`config.mk`:
```
export PLATFORM = ihp-sg13g2
export DESIGN_NAME = periphery_io_ctrl_flat
export DESIGN_NICKNAME = d
export VERILOG_FILES = /design/src/rtl/periphery_io_ctrl_if.sv /design/src/rtl/periphery_io_ctrl.sv /design/src/flat_wrapper.sv
export SDC_FILE = /design/constraint.sdc
export NUM_CORES = 1
export LEC_CHECK = 0
export ABC_AREA = 1
export BUFFER_PORTS_ARGS = -buffer_cell sg13g2_buf_2
export CAP_MARGIN = 10
export CELL_PAD_IN_SITES_DETAIL_PLACEMENT = 2
export CELL_PAD_IN_SITES_GLOBAL_PLACEMENT = 2
export CORE_UTILIZATION = 39
export DETAILED_ROUTE_END_ITERATION = 7
export GPL_TIMING_DRIVEN = 1
export PLACE_DENSITY = 0.86
export SYNTH_ARGS = -nofsm -noshare
export SYNTH_HDL_FRONTEND = slang
export SYNTH_SLANG_ARGS = --single-unit
```
`constraint.sdc`:
```
create_clock -name clk -period 3.67 [get_ports clk]
set_input_delay 0.367 -clock clk [delete_from_list [all_inputs] [get_ports clk]]
set_output_delay 0.367 -clock clk [all_outputs]
set_load 0.005 [all_outputs]
```
`src/rtl/periphery_io_ctrl_if.sv`:
```
// Memory-side bus between the IO controller (master) and the core memory (slave).
// Latency: none, wires only; the controller registers every master-driven signal.
// Backpressure: none; mem_rd_valid returns read data at any latency >= 1 cycle.
//
// Signals: mem_wr_en/mem_rd_en single-cycle strobes, mem_addr word address,
// mem_wr_data write word, mem_rd_data/mem_rd_valid read return.
interface periphery_io_ctrl_if #(
   parameter int MEM_DATA_L = 64,
   parameter int MEM_ADDR_L = 16
);
   logic                  mem_wr_en;
   logic                  mem_rd_en;
   logic [MEM_ADDR_L-1:0] mem_addr;
   logic [MEM_DATA_L-1:0] mem_wr_data;
   logic [MEM_DATA_L-1:0] mem_rd_data;
   logic                  mem_rd_valid;

   modport master (
      output mem_wr_en, mem_rd_en, mem_addr, mem_wr_data,
      input  mem_rd_data, mem_rd_valid
   );

   modport slave (
      input  mem_wr_en, mem_rd_en, mem_addr, mem_wr_data,
      output mem_rd_data, mem_rd_valid
   );
endinterface

```
`src/rtl/periphery_io_ctrl.sv`:
```
// Core-side IO controller: decodes host opcodes, packs pad half-words into memory words, serves read-back, registers exec handshake.
// Latency: 1 cycle from opcode/exec inputs to registered outputs; read data appears 1 cycle after mem_rd_valid.
// Backpressure: none; commands that cannot be served (read in flight, mixed halves, core executing) are dropped and flag err.
//
// Ports: clk/rst (async active-low); in_data/io_opcode host command; reset_/enable_execution_io host
// exec controls; done_execution_io sticky done; out_data read/status word; exec_reset/exec_enable/exec_done
// core handshake; mem memory bus (master side).
module periphery_io_ctrl #(
   parameter int INPUT_DATA_L  = 32,
   parameter int OUTPUT_DATA_L = 32,
   parameter int IO_OPCODE_L   = 3,
   parameter int MEM_DATA_L    = 64,
   parameter int MEM_ADDR_L    = 16
) (
   input  logic                     clk,
   input  logic                     rst,
   input  logic [INPUT_DATA_L-1:0]  in_data,
   input  logic [IO_OPCODE_L-1:0]   io_opcode,
   input  logic                     reset_execution_io,
   input  logic                     enable_execution_io,
   output logic                     done_execution_io,
   output logic [OUTPUT_DATA_L-1:0] out_data,
   output logic                     exec_reset,
   output logic                     exec_enable,
   input  logic                     exec_done,
   periphery_io_ctrl_if.master      mem
);

   localparam logic [IO_OPCODE_L-1:0] OP_SET_ADDR = IO_OPCODE_L'(1);
   localparam logic [IO_OPCODE_L-1:0] OP_WR_HALF  = IO_OPCODE_L'(2);
   localparam logic [IO_OPCODE_L-1:0] OP_RD_HALF  = IO_OPCODE_L'(3);
   localparam logic [IO_OPCODE_L-1:0] OP_STATUS   = IO_OPCODE_L'(4);

   logic [MEM_ADDR_L-1:0]   addr;
   logic                    half;
   logic                    half_rd;     // half=1 was reached by a read (vs. a write)
   logic [INPUT_DATA_L-1:0] wr_lo;
   logic                    rd_pending;
   // Only the upper half of a read word is ever replayed; the lower half goes straight to out_data.
   logic [INPUT_DATA_L-1:0] rd_buf_hi;
   logic                    err;

   logic                     is_wr, is_rd, is_bad;
   logic                     mem_blocked;
   logic                     wr_drop, rd_drop, cmd_err;
   logic [OUTPUT_DATA_L-1:0] status_word;

   always_comb begin
      is_wr       = (io_opcode == OP_WR_HALF);
      is_rd       = (io_opcode == OP_RD_HALF);
      is_bad      = (io_opcode > OP_STATUS);
      // Memory is owned by the core while executing; also only one read may be outstanding.
      mem_blocked = rd_pending | exec_enable;
      wr_drop     = mem_blocked | (half & half_rd);
      rd_drop     = mem_blocked | (half & ~half_rd);
      cmd_err     = (is_wr & wr_drop) | (is_rd & rd_drop) | is_bad;

      // OUTPUT_DATA_L must be at least MEM_ADDR_L+4 to hold the status fields.
      status_word                 = '0;
      status_word[MEM_ADDR_L-1:0] = addr;
      status_word[MEM_ADDR_L]     = done_execution_io;
      status_word[MEM_ADDR_L+1]   = half;
      status_word[MEM_ADDR_L+2]   = rd_pending;
      status_word[MEM_ADDR_L+3]   = err;
   end

   always_ff @(posedge clk or negedge rst) begin
      if (!rst) begin
         addr              <= '0;
         half              <= 1'b0;
         half_rd           <= 1'b0;
         wr_lo             <= '0;
         rd_pending        <= 1'b0;
         rd_buf_hi         <= '0;
         err               <= 1'b0;
         out_data          <= '0;
         exec_reset        <= 1'b0;
         exec_enable       <= 1'b0;
         done_execution_io <= 1'b0;
         mem.mem_wr_en     <= 1'b0;
         mem.mem_rd_en     <= 1'b0;
         mem.mem_addr      <= '0;
         mem.mem_wr_data   <= '0;
      end else begin
         mem.mem_wr_en <= 1'b0;
         mem.mem_rd_en <= 1'b0;

         exec_reset  <= reset_execution_io;
         exec_enable <= enable_execution_io & ~reset_execution_io;
         if (reset_execution_io)
            done_execution_io <= 1'b0;
         else if (exec_done && exec_enable)
            done_execution_io <= 1'b1;

         // STATUS clears err, but any error raised by this cycle's command still sticks.
         err <= (err & ~(io_opcode == OP_STATUS)) | cmd_err;

         if (rd_pending && mem.mem_rd_valid) begin
            rd_buf_hi  <= mem.mem_rd_data[MEM_DATA_L-1:INPUT_DATA_L];
            out_data   <= mem.mem_rd_data[INPUT_DATA_L-1:0];
            rd_pending <= 1'b0;
            half       <= 1'b1;
            half_rd    <= 1'b1;
         end

         // Opcode handling comes last so SET_ADDR cancels a read returning in the same cycle,
         // and a same-cycle STATUS takes out_data over the returning read data.
         case (io_opcode)
            OP_SET_ADDR: begin
               addr       <= in_data[MEM_ADDR_L-1:0];
               half       <= 1'b0;
               rd_pending <= 1'b0;
            end
            OP_WR_HALF: begin
               if (!wr_drop) begin
                  if (!half) begin
                     wr_lo   <= in_data;
                     half    <= 1'b1;
                     half_rd <= 1'b0;
                  end else begin
                     mem.mem_wr_en   <= 1'b1;
                     mem.mem_addr    <= addr;
                     mem.mem_wr_data <= {in_data, wr_lo};
                     addr            <= addr + MEM_ADDR_L'(1);
                     half            <= 1'b0;
                  end
               end
            end
            OP_RD_HALF: begin
               if (!rd_drop) begin
                  if (!half) begin
                     mem.mem_rd_en <= 1'b1;
                     mem.mem_addr  <= addr;
                     rd_pending    <= 1'b1;
                  end else begin
                     out_data <= rd_buf_hi;
                     addr     <= addr + MEM_ADDR_L'(1);
                     half     <= 1'b0;
                  end
               end
            end
            OP_STATUS: out_data <= status_word;
            default: ;
         endcase
      end
   end

endmodule

```
`src/flat_wrapper.sv`:
```
// flat-port wrapper written by rule: the top's interface ports become plain ports
module periphery_io_ctrl_flat 
#(
   parameter int INPUT_DATA_L  = 32,
   parameter int OUTPUT_DATA_L = 32,
   parameter int IO_OPCODE_L   = 3,
   parameter int MEM_DATA_L    = 64,
   parameter int MEM_ADDR_L    = 16
)
  (clk, rst, in_data, io_opcode, reset_execution_io, enable_execution_io, done_execution_io, out_data, exec_reset, exec_enable, exec_done, mem_mem_wr_en, mem_mem_rd_en, mem_mem_addr, mem_mem_wr_data, mem_mem_rd_data, mem_mem_rd_valid);
  periphery_io_ctrl_if #(.MEM_DATA_L(MEM_DATA_L), .MEM_ADDR_L(MEM_ADDR_L)) mem_i ();
  input  logic clk;
  input  logic rst;
  input  logic [INPUT_DATA_L-1:0] in_data;
  input  logic [IO_OPCODE_L-1:0] io_opcode;
  input  logic reset_execution_io;
  input  logic enable_execution_io;
  output logic done_execution_io;
  output logic [OUTPUT_DATA_L-1:0] out_data;
  output logic exec_reset;
  output logic exec_enable;
  input  logic exec_done;
  output wire logic [$bits(mem_i.mem_wr_en)-1:0] mem_mem_wr_en;
  output wire logic [$bits(mem_i.mem_rd_en)-1:0] mem_mem_rd_en;
  output wire logic [$bits(mem_i.mem_addr)-1:0] mem_mem_addr;
  output wire logic [$bits(mem_i.mem_wr_data)-1:0] mem_mem_wr_data;
  input wire logic [$bits(mem_i.mem_rd_data)-1:0] mem_mem_rd_data;
  input wire logic [$bits(mem_i.mem_rd_valid)-1:0] mem_mem_rd_valid;
  assign mem_mem_wr_en = mem_i.mem_wr_en;
  assign mem_mem_rd_en = mem_i.mem_rd_en;
  assign mem_mem_addr = mem_i.mem_addr;
  assign mem_mem_wr_data = mem_i.mem_wr_data;
  assign mem_i.mem_rd_data = mem_mem_rd_data;
  assign mem_i.mem_rd_valid = mem_mem_rd_valid;
  periphery_io_ctrl #(.INPUT_DATA_L(INPUT_DATA_L), .OUTPUT_DATA_L(OUTPUT_DATA_L), .IO_OPCODE_L(IO_OPCODE_L), .MEM_DATA_L(MEM_DATA_L), .MEM_ADDR_L(MEM_ADDR_L)) u_core (.clk(clk), .rst(rst), .in_data(in_data), .io_opcode(io_opcode), .reset_execution_io(reset_execution_io), .enable_execution_io(enable_execution_io), .done_execution_io(done_execution_io), .out_data(out_data), .exec_reset(exec_reset), .exec_enable(exec_enable), .exec_done(exec_done), .mem(mem_i));
endmodule
```
Word-level counts from Yosys, hierarchy flattened:

Cells that the tools add are included.

* bits in registers: 201
* bits of input ports: 105

* $add $sub $neg: 1
* $lt $le $gt $ge: 1
* equal/unequal tests: 8
* muxes and demuxes: 34
* bitwise operators: 17
* reduce and logical (&&, ||, !) cells: 9

Operator list (number)
* 16-bit 2-to-1 mux: 7
* 32-bit 2-to-1 mux: 3
* 32-bit case mux with 2 select lines: 1
* 16-bit case mux with 3 select lines: 1
* 16-bit case mux with 2 select lines: 1
* 1-bit 2-to-1 mux: 19
* 16-bit by 1-bit adder with 16-bit output, second input constant: 1
* 3-bit AND reduction: 3
* 1-bit bitwise AND: 6
* 3-bit by 2-bit == test with 1-bit output, second input constant: 2
* 2-bit != test, second input constant: 3
* 1-bit bitwise OR: 6
* 1-bit NOT: 5
* 5-bit AND reduction: 1
* 2-bit nonzero test: 2
* 3-bit by 1-bit == test with 1-bit output, second input constant: 1
* 3-bit == test, second input constant: 1
* 3-bit > comparator, second input constant: 1
* 1-bit case mux with 3 select lines: 1
* 3-bit nonzero test: 1
* 1-bit logical AND: 2
* 2-bit by 1-bit != test with 1-bit output, second input constant: 1
* 1-bit case mux with 2 select lines: 1

Longest topological paths before layout:

Gate-level depths: netlist of the first run.

* depth after elaboration: 7
* depth in mapped cells: 15

Worst setup path after synthesis of the first run:

No wires, ideal clock.

* path kind: input-to-reg
* from: in io_opcode[1]
* to: reg u_core.addr[14]
* arrival time: 1.413 ns
* data required time: 3.548 ns
* slack: 2.135 ns
* stages on the path: 15
* path buffers: 2
* path through: inv_1 nor2_2 inv_1 nor2_1 inv_1 o21ai_1 inv_1 o21ai_1 nor2_1 buf_4 inv_2 buf_4 a21oi_1 o21ai_1 nand2_1

* longest elaborated chain between the ends: 3
* elaborated cells between the ends (all ways): 8
* classes of those cells: 5 x eq/ne; 1 x mux; 2 x reduce/logical

RTL lines
* from (decl): RTL line flat_wrapper.sv:15 `input logic [IO_OPCODE_L-1:0] io_opcode;`
* 3-bit by 2-bit == test with 1-bit output / 3-bit by 1-bit == test with 1-bit output (equally long branches): RTL line periphery_io_ctrl.sv:108 `case (io_opcode)`
* 2-bit != test (no line) / 3-bit nonzero test (equally long branches)
* 3-bit AND reduction (no line)
* to (signal assigned): RTL line periphery_io_ctrl.sv:110 `addr <= in_data[MEM_ADDR_L-1:0];`
* to (signal assigned): RTL line periphery_io_ctrl.sv:124 `addr <= addr + MEM_ADDR_L'(1);`
* to (signal assigned): RTL line periphery_io_ctrl.sv:137 `addr <= addr + MEM_ADDR_L'(1);`
* to (decl): RTL line periphery_io_ctrl.sv:34 `logic [MEM_ADDR_L-1:0] addr;`

Several ways; a longest one is shown, not always the timed one.
A chain may end at the register's enable or synchronous reset.

Worst setup path in the final report of the first run:

* from: in io_opcode[1]
* to: reg u_core.mem.mem_wr_data[43] (netlist name)

* longest elaborated chain between the ends: 2

RTL lines (RTL line)
* 3-bit by 2-bit == test with 1-bit output: periphery_io_ctrl.sv:108
* 3-bit AND reduction (no line)

No other way between the ends.

==> run metrics, run 1 <==
result of the run complete, no violations; peak per-stage delay on the critical path 260 ps; switching power summed over all nets 1420 µW; portion of the post-synthesis area used by sequential elements 63.3%; H-Tree Level Count 2; critical-path cell with the highest stage delay nand2_1; startpoint type of the worst setup path input port; synth-to-layout area growth 24.3%; maximum fanout encountered on the critical timing path 8; TritonCTS clock tree done; final hold violation count 0; tap cell count 0; starting density of the core 39.7%; antenna violations before repair 0; setup violators final 0; Post-Route Setup TNS 0 ps; buffers inserted during post-CTS setup optimization 0; Final Max Tran Viols 0; residual DRC count 0; power density cells 370 mW/mm²; headroom to the max-slew limit 85.1%; global-route wire length before repair 56,000 µm; clock transition at the register clock pins on the worst setup and hold paths after CTS 30 ps; kind of capture point of the worst setup path flop; chain of cells forming the critical path buf_2 > inv_1 > nor2_2 > inv_1 > nor2_1 > inv_1 > nor2_1 > nand2_1 > buf_1 > buf_1 > buf_1 > buf_1 > nand2_1 > o21ai_1; end point of the most critical hold path u_core.exec_reset; peak clock frequency supported by timing 501 MHz; TritonCTS Buffers 31; amount of wire on Metal4 after detailed routing 89 µm; r2r endpoint u_core.out_data[8]; routed length on Metal2 21,300 µm; detailed placer's ending HPWL 29,400 µm; layout cell share with drive strength beyond 1 23.0%; share of the synthesized area in the top cell type 63.3%; die width 235 µm; Syn Nets 949; # placed instances 1,115; final standard cell count with taps included and fillers excluded 1,150; worst clock skew 8.11 ps; total detailed-routing wirelength 36,700 µm; port bufs 221; vertical die dimension 235 µm; CP Data Required Time 3840 ps; critical register-to-register path startpoint u_core.rd_pending; logic depth of the worst register-to-register path 11; Hold Crit Class in -> reg; max-fanout violation count 0; total gr overflow 0; Metal3 routed wirelength 15,300 µm; worst slew pin tran 374 ps; flop and latch count out of synthesis 201; Period Utilization, post-route 54.4%; Antenna Nets Post-Route 0; Top cell by count, worst path buf_1; Clk pwr share 26.4%; per-cell routed wire length 31.9 µm; max-cap check violation count 0; startpoint of the most critical hold path reset_execution_io; global routing usage summed across all routing layers 8.68%; Internal Dissipation 5730 µW; number of global-route vias before repair 7,642; cell type with the largest total area after synthesis dfrbpq_1; Mapped Area 0.0156 mm²; DR iter-0 viols 318; Initial DRT Pass Iterations 4; Max VDD drop 4700 µV; standard-cell rows 52; drt via density 5.88; fill cell count 2,406; routability cong. 0.519; setup slack of the most critical reg-to-reg path 1760 ps; die footprint 0.0551 mm²; via count 6,767; cells taking the most area after synthesis dfrbpq_1 (63%), o21ai_1 (8.4%), nand2_1 (6.8%); Mean Syn Cell Area 18.4 µm²; synthesized netlist cell count 844; data arrival time of the worst path 2170 ps; total of warnings raised by yosys 1; leakage power summed over all cells 1.35 µW; number of hold buffers added after cts 0; # resized after CTS 0; distinct cell type count after synthesis 23; # clock sinks 201; post-route minimum period 2000 ps; Nets 1,253; combinational share of power 14.9%; ANT cells 0; sequential share of power 58.7%; switching share of total power 19.9%; hold depth 1; root buffer cell buf_8; top-level port count 222; Longest Clk Path Bufs 3; critical setup path kind in -> reg; RSZ-0062 raised after global routing false; clock latency of the later-clocked register in the worst-skew pair 300 ps; Floorplan Core Area 0.0392 mm²; largest net degree at the start of global routing 9
[area by class of cell]
class	instances	area [µm²]	area share, %
flip-flops and latches	201	9850	50.9
multi-input cells	516	4900	25.3
repair buffers	318	2710	14.0
clock buffers	34	1430	7.41
inverters	80	441	2.28
clock inverters	1	5.44	0.0282
[worst max-delay path: cells and delay by family]
kind / cells / cell delay [ps]
AND/OR/NAND/NOR: 5 / 720
AO/OA/AOI/OAI: 1 / 70
buffers and inverters: 8 / 1000
[metal layers]
| layer | vias up | GRT usage (%) | share of wire, % |
|---|---|---|---|
| Metal1 | 3541 | - | - |
| Metal2 | 3201 | 22.6 | 58 |
| Metal3 | 25 | 13.1 | 42 |
| Metal4 | 0 | 0 | 0.24 |
| Metal5 | - | 0 | 0 |
[cell usage in the layout (no fill, tap or decap), drive strengths merged]
cell type,n
a21o,1
a21oi,32
a22oi,9
buf,352
dfrbpq,201
inv,81
mux2,52
nand2,148
nand2b,65
nand3,25
nand4,2
nor2,30
nor2b,1
nor3,5
o21ai,144
xnor2,2
[state kept, by name (all words and copies together), names as in the netlist, 16 cells and up]
signal,flops
u_core.mem.mem_wr_data,64
u_core.out_data,32
u_core.rd_buf_hi,32
u_core.wr_lo,32
u_core.addr,16
u_core.mem.mem_addr,16
[worst max-delay path by stage]
| stage | start | to | slack, ps | depth (start not counted) |
|---|---|---|---|---|
| finish | io_opcode[1] | u_core.mem.mem_wr_data[43] | 1670 | 14 |
| global route | io_opcode[1] | u_core.mem.mem_wr_data[43] | 1480 | 14 |
| CTS | io_opcode[1] | u_core.mem.mem_wr_data[43] | 1680 | 14 |
| detailed placement | io_opcode[1] | u_core.mem.mem_wr_data[43] | 1390 | 14 |
| global placement | io_opcode[1] | u_core.mem.mem_wr_data[8] | 1510 | 13 |
| floorplan | io_opcode[1] | u_core.addr[14] | 2140 | 15 |
[power by group through the flow]
stage                     clock network, µW  registers [µW]  logic, µW
after floorplan                           0            4140        500
after global placement                    0            4210       1030
after detailed placement                  0            4230       1080
after CTS                              1900            4210       1090
after global routing                   1970            4260       1200
final                                  1890            4200       1070
[cell families (layout without fill, tap and decap cells)]
kind of cell           count (synthesis)  in the layout  share of synthesized area, %
AND/OR/NAND/NOR                      276            276                          14.3
buffers and inverters                127            433                          5.24
AO/OA/AOI/OAI                        186            186                          11.0
XOR/XNOR                               2              2                         0.187
flip-flops                           201            201                          63.3
multiplexers                          52             52                          6.06
[synthesized netlist by cell type, drive strengths merged]
cell	instances
dfrbpq	201
nand2b	65
o21ai	144
xnor2	2
inv	80
nor2	30
nor3	5
nand4	2
nand3	25
nor2b	1
a21o	1
buf	47
a22oi	9
nand2	148
mux2	52
a21oi	32
[through the flow]
stage / utilization [%] / total power, µW / hold slack (ps) / setup slack (ps) / instance area [µm²]
after floorplan: - / 4640 / 268 / 2140 / 15600
after global placement: 45.7 / 5240 / 277 / 1510 / 17900
after detailed placement: 45.7 / 5310 / 283 / 1390 / 17900
after CTS: 49.4 / 7200 / 150 / 1680 / 19300
after global routing: 49.4 / 7430 / 139 / 1480 / 19300
final: 49.4 / 7150 / 167 / 1670 / 19300
Power figures use the tool's default switching activity.
==> run 2: changes to the inputs <==
CORE_UTILIZATION = 36   (was 39)
PLACE_DENSITY = 0.8   (was 0.86)
clock period = 1.9 ns   (was 3.67 ns; I/O delays follow)
==> run 2 against run 1 <==
Against the previous run:
- first-iteration DRC count decreased by 11%
- global-route usage shrank 0.34 points
- clock power up 93%
- critical path type is now reg -> reg
- largest power group unchanged
==> run metrics, run 2 (same netlist as run 1, synthesis figures left out) <==
critical setup path kind reg -> reg (was in -> reg); DR iter-0 viols 283 (was 318); Initial DRT Pass Iterations 4 (unchanged); peak clock frequency supported by timing 609 MHz; synth-to-layout area growth 26.5% (was 24.3%); setup violators final 0 (unchanged); TritonCTS Buffers 31 (unchanged); r2r endpoint u_core.addr[15] (was u_core.out_data[8]); # clock sinks 201 (unchanged); setup slack of the most critical reg-to-reg path 260 ps (was 1760 ps); number of global-route vias before repair 7,642 (unchanged); # resized after CTS 0 (unchanged); logic depth of the worst register-to-register path 11 (unchanged); data arrival time of the worst path 1820 ps (was 2170 ps); Floorplan Core Area 0.0423 mm² (was 0.0392 mm²); total detailed-routing wirelength 37,900 µm (was 36,700 µm); max-fanout violation count 0 (unchanged); antenna violations before repair 0 (unchanged); maximum fanout encountered on the critical timing path 4 (was 8); top-level port count 222 (unchanged); Nets 1,277 (was 1,253); Hold Crit Class in -> reg (unchanged); buffers inserted during post-CTS setup optimization 0 (unchanged); number of hold buffers added after cts 1 (was 0); Period Utilization, post-route 86.4%; layout cell share with drive strength beyond 1 25.0% (was 23.0%); CP Data Required Time 2080 ps (was 3840 ps); Clk pwr share 26.4% (about the same); Internal Dissipation 11,100 µW (was 5730 µW); root buffer cell buf_8 (unchanged); RSZ-0062 raised after global routing false (unchanged); ANT cells 0 (unchanged); die footprint 0.0590 mm² (was 0.0551 mm²); clock transition at the register clock pins on the worst setup and hold paths after CTS 30 ps (about the same); # placed instances 1,138 (was 1,115); die width 243 µm (was 235 µm); Top reg by flops u_core.mem.mem_wr_data (unchanged); combinational share of power 15.1% (was 14.9%); commonest cells after routing, fill and taps aside buf_2 (238), dfrbpq_1 (201), nand2_1 (145) (was buf_2 (221), dfrbpq_1 (201), nand2_1 (145)); Final Max Tran Viols 0 (unchanged); footprint of the multi-input gates 0.00490 mm² (unchanged); detailed placer's ending HPWL 30,000 µm (was 29,400 µm); final standard cell count with taps included and fillers excluded 1,174 (was 1,150); startpoint type of the worst setup path flop (was input port); startpoint of the most critical hold path enable_execution_io (was reset_execution_io); H-Tree Level Count 2 (unchanged); result of the run complete, no violations (unchanged); critical register-to-register path startpoint u_core.addr[0] (was u_core.rd_pending); leading cell type in the layout, fill and taps excluded buf_2 (unchanged); power density cells 703 mW/mm² (was 370 mW/mm²); switching share of total power 19.9% (about the same); residual DRC count 0 (unchanged); routability cong. 0.548 (was 0.519); kind of capture point of the worst setup path flop (unchanged); worst slew pin tran 462 ps (was 374 ps); vertical die dimension 243 µm (was 235 µm); tap cell count 0 (unchanged); via count 6,847 (was 6,767); Crit. Startpoint u_core.addr[0] (was io_opcode[1]); storage element area 0.00985 mm² (unchanged); worst clock skew 11.1 ps (was 8.11 ps); Longest Clk Path Bufs 3 (unchanged); global routing usage summed across all routing layers 8.34% (was 8.68%); post-route minimum period 1640 ps; TritonCTS clock tree done (unchanged); leakage power summed over all cells 1.53 µW (was 1.35 µW); capturing instance or port of the critical path u_core.addr[15] (was u_core.mem.mem_wr_data[43]); per-cell routed wire length 32.3 µm (was 31.9 µm); number of flip-flops in the largest register 64 (unchanged); starting density of the core 36.8% (was 39.7%); final hold violation count 0 (unchanged); headroom to the max-slew limit 81.6% (was 85.1%); fill cell count 2,673 (was 2,406); largest net degree at the start of global routing 9 (unchanged); clock latency of the later-clocked register in the worst-skew pair 300 ps (about the same); Post-Route Setup TNS 0 ps (unchanged); global-route wire length before repair 57,000 µm (was 56,000 µm); Max VDD drop 12,900 µV (was 4700 µV); sequential share of power 58.5% (was 58.7%); total gr overflow 0 (unchanged); max-cap check violation count 0 (unchanged); Antenna Nets Post-Route 0 (unchanged); drt via density 5.83 (was 5.88); switching power summed over all nets 2750 µW (was 1420 µW); port bufs 221 (unchanged); standard-cell rows 54 (was 52)
-- run 2: cell count changes in the layout (fill, tap and decap cells not counted), sizes merged --
cell	change
buf	+23
dlygate4sd3	+1
-- run 2: how the worst min path moves through the flow --
stage                     cells after the start            endpoint  slack (ps)
after detailed placement                      2     u_core.wr_lo[1]         280
after global placement                        2    u_core.wr_lo[30]         280
final                                         2  u_core.exec_enable          50
after global routing                          2  u_core.exec_enable          30
after floorplan                               0   u_core.exec_reset         220
after CTS                                     2  u_core.exec_enable          30
-- run 2: routing by layer --
metal   track usage (%)  vias to the layer above  wire length [µm]
Metal2             21.8                     3226             22000
Metal4                0                        0               150
Metal1                -                     3594                 -
Metal3             12.5                       27             15800
Metal5                0                        -                 0
-- run 2: through the flow --
step	util [%]	setup WS (ps)	hold WS, ps	instance area (µm²)	power, µW
global placement	43.0	335	277	18200	10100
CTS	46.5	251	29.5	19700	14000
detailed placement	43.1	259	281	18200	10300
floorplan	-	463	222	15600	8970
global route	46.5	74.9	27.2	19700	14400
finish	46.5	259	47.6	19700	13800
-- run 2: cell type report --
| cell class | instances | area share [%] |
|---|---|---|
| Timing Repair Buffer | 342 | 15.5 |
| Sequential cell | 201 | 50.0 |
| Inverter | 80 | 2.24 |
| Multi-Input combinational cell | 516 | 24.9 |
| Clock inverter | 1 | 0.0277 |
| Clock buffer | 34 | 7.28 |
-- run 2: power groups by stage --
stage / clock [µW] / combinational (µW) / sequential (µW)
final: 3650 / 2090 / 8100
after global routing: 3840 / 2340 / 8220
after CTS: 3690 / 2140 / 8120
after detailed placement: 0 / 2110 / 8150
after global placement: 0 / 2020 / 8130
after floorplan: 0 / 965 / 8000
-- run 2: critical path: stages (launching register included) --
cell and delay, ps:
dfrbpq_1 210, nand2_2 80, nor3_2 120, nand4_1 190, nor3_2 160, nand4_1 270
nor3_2 210, nand2_2 70, nand2_1 50, nand3_1 70, nand2_1 60, nand2_2 40
==> run 3: changes to the inputs <==
CORE_ASPECT_RATIO = 1.25   (was default)
CORE_UTILIZATION = 37   (was 36)
CTS_BUF_LIST = sg13g2_buf_8   (was default)
PLACE_DENSITY = 0.82   (was 0.8)
==> run 3 against run 2 <==
Against the previous run:
- critical path depth grew 1
- clock power down 35%
- fmax down 4.0%
- global-route usage about the same
- register-to-register slack lost 70 ps
- sequential share of layout area increased by 1.8 points
- die area is 2.2% lower
- utilization down 0.74 points
- cell count hardly changed
- sequential cell count did not move
==> run metrics, run 3 (same netlist as run 1, synthesis figures left out) <==
total cell area at the placement stage 0.0181 mm² (was 0.0182 mm²); chain of cells forming the critical path nand2_2 > nor3_2 > nand4_1 > buf_2 > nor3_2 > nand4_1 > nor3_2 > nand2_2 > nand2_1 > nand3_1 > nand2_1 > nand2_2 (was nand2_2 > nor3_2 > nand4_1 > nor3_2 > nand4_1 > nor3_2 > nand2_2 > nand2_1 > nand3_1 > nand2_1 > nand2_2); Longest Clk Path Bufs 3 (unchanged); H-Tree Level Count 2 (unchanged); Top reg by flops u_core.mem.mem_wr_data (unchanged); global-route wire length before repair 56,000 µm (was 57,000 µm); vertical die dimension 264 µm (was 243 µm); critical setup path kind reg -> reg (unchanged); amount of wire on Metal4 after detailed routing 102 µm (was 150 µm); total detailed-routing wirelength 37,100 µm (was 37,900 µm); peak clock frequency supported by timing 585 MHz (was 609 MHz); Period Utilization, post-route 89.9% (was 86.4%); commonest cells after routing, fill and taps aside buf_2 (234), dfrbpq_1 (201), nand2_1 (145) (was buf_2 (238), dfrbpq_1 (201), nand2_1 (145)); ANT cells 0 (unchanged); power density cells 660 mW/mm² (was 703 mW/mm²); CP Data Required Time 2060 ps (was 2080 ps); die width 218 µm (was 243 µm); RSZ-0062 raised after global routing false (unchanged); logic depth of the worst register-to-register path 12 (was 11); startpoint type of the worst setup path flop (unchanged); worst slew pin tran 359 ps (was 462 ps); Floorplan Core Area 0.0415 mm² (was 0.0423 mm²); clock latency of the later-clocked register in the worst-skew pair 270 ps (was 300 ps); final hold violation count 0 (unchanged); kind of capture point of the worst setup path flop (unchanged); leading cell type in the layout, fill and taps excluded buf_2 (unchanged); DR iter-0 viols 292 (was 283); Initial DRT Pass Iterations 5 (was 4); share of the core filled with cells in the final layout 45.8% (was 46.5%); headroom to the max-slew limit 85.7% (was 81.6%); result of the run complete, no violations (unchanged); hold depth 2 (unchanged); leakage power summed over all cells 1.50 µW (was 1.53 µW); Nets 1,278 (was 1,277); total gr overflow 0 (unchanged); routability cong. 0.525 (was 0.548); die footprint 0.0577 mm² (was 0.0590 mm²); synth-to-layout area growth 22.0% (was 26.5%); maximum fanout encountered on the critical timing path 4 (unchanged); Antenna Nets Post-Route 0 (unchanged); layout cell share with drive strength beyond 1 24.4% (was 25.0%); antenna violations before repair 0 (unchanged); root buffer cell buf_8 (unchanged); Metal3 routed wirelength 16,200 µm (was 15,800 µm); # clock sinks 201 (unchanged); detailed placer's ending HPWL 29,700 µm (was 30,000 µm); largest net degree at the start of global routing 9 (unchanged); TritonCTS Buffers 31 (unchanged); TritonCTS clock tree done (unchanged); post-route standard cell area excluding fillers 0.0190 mm² (was 0.0197 mm²); setup slack of the most critical reg-to-reg path 190 ps (was 260 ps); per-cell routed wire length 31.6 µm (was 32.3 µm); drt via density 5.75 (was 5.83); top-level port count 222 (unchanged); critical-path cell with the highest stage delay nand4_1 (unchanged); tap cell count 0 (unchanged); r2r endpoint u_core.addr[15] (unchanged); starting density of the core 37.5% (was 36.8%); max-fanout violation count 0 (unchanged); residual DRC count 0 (unchanged); max-cap check violation count 0 (unchanged); via count 6,752 (was 6,847); critical register-to-register path startpoint u_core.addr[1] (was u_core.addr[0]); number of global-route vias before repair 7,689 (was 7,642); Post-Route Setup TNS 0 ps (unchanged); # resized after CTS 0 (unchanged); Final Max Tran Viols 0 (unchanged); end point of the most critical hold path u_core.exec_enable (unchanged); port bufs 221 (unchanged); standard-cell rows 60 (was 54); Hold Crit Class in -> reg (unchanged); post-route minimum period 1710 ps (was 1640 ps); Max VDD drop 15,600 µV (was 12,900 µV); number of flip-flops in the largest register 64 (unchanged); global routing usage summed across all routing layers 8.35% (was 8.34%); startpoint of the most critical hold path enable_execution_io (unchanged); setup violators final 0 (unchanged); data arrival time of the worst path 1870 ps (was 1820 ps); Tot Pwr 12,500 µW (was 13,800 µW); worst clock skew 6.17 ps (was 11.1 ps); clock transition at the register clock pins on the worst setup and hold paths after CTS 30 ps (about the same); peak per-stage delay on the critical path 270 ps (about the same); routed length on Metal2 20,800 µm (was 22,000 µm)
run 3: changes by cell type in the layout (fill, tap and decap cells not counted):
cell    before  now
buf_4        8    9
inv_8        0    1
buf_16      30    0
buf_2      238  234
buf_8        7   33
buf_1       92   99
run 3: critical path: cells and delay by family, from the launching register on:
| family | cells | cell delay [ps] |
|---|---|---|
| flip-flops | 1 | 200 |
| buffers and inverters | 1 | 130 |
| AND/OR/NAND/NOR | 11 | 1290 |
run 3: area by class of cell:
class,count,area (µm²)
fillers,2652,22500
multi-input cells,516,4900
clock buffers,33,778
clock inverters,2,23.6
repair buffers,343,2990
flip-flops and latches,201,9850
inverters,80,441
run 3: power by group:
part	switching (µW)	internal, µW
Sequential	493	7580
Clock	1070	1290
Combinational	1010	1090
Total	2570	9960
run 3: metal layers:
metal   share of wire, %  track usage, %  up-vias
Metal4              0.27               0        0
Metal3                44            12.9       21
Metal1                 -               -     3596
Metal2                56            21.5     3135
Metal5                 0               0        -
run 3: repair_timing:
item | in CTS | in global routing
setup buffers | 0 | 4
hold buffers | 0 | 1
endpoints found under the hold margin | 0 | 1
endpoints found under the setup margin | 0 | 3
run 3: through the flow:
stage | worst slack, ps | cells | hold WS, ps
after floorplan | 463 | 844 | 222
after global placement | 267 | 1135 | 277
after detailed placement | 152 | 1135 | 282
after CTS | 123 | 1170 | 5.93
after global routing | 12.5 | 1175 | 47.2
final | 191 | 1175 | 72.0
run 3: worst max-delay path by stage:
| stage | startpoint | endpoint |
|---|---|---|
| 6_report | u_core.addr[1] | u_core.addr[15] |
| 5_1_grt | u_core.addr[0] | u_core.addr[15] |
| 4_1_cts | u_core.addr[1] | u_core.addr[15] |
| 3_5_place_dp | u_core.addr[1] | u_core.addr[15] |
| 3_3_place_gp | u_core.addr[1] | u_core.addr[15] |
| 2_1_floorplan | u_core.addr[1] | u_core.addr[15] |
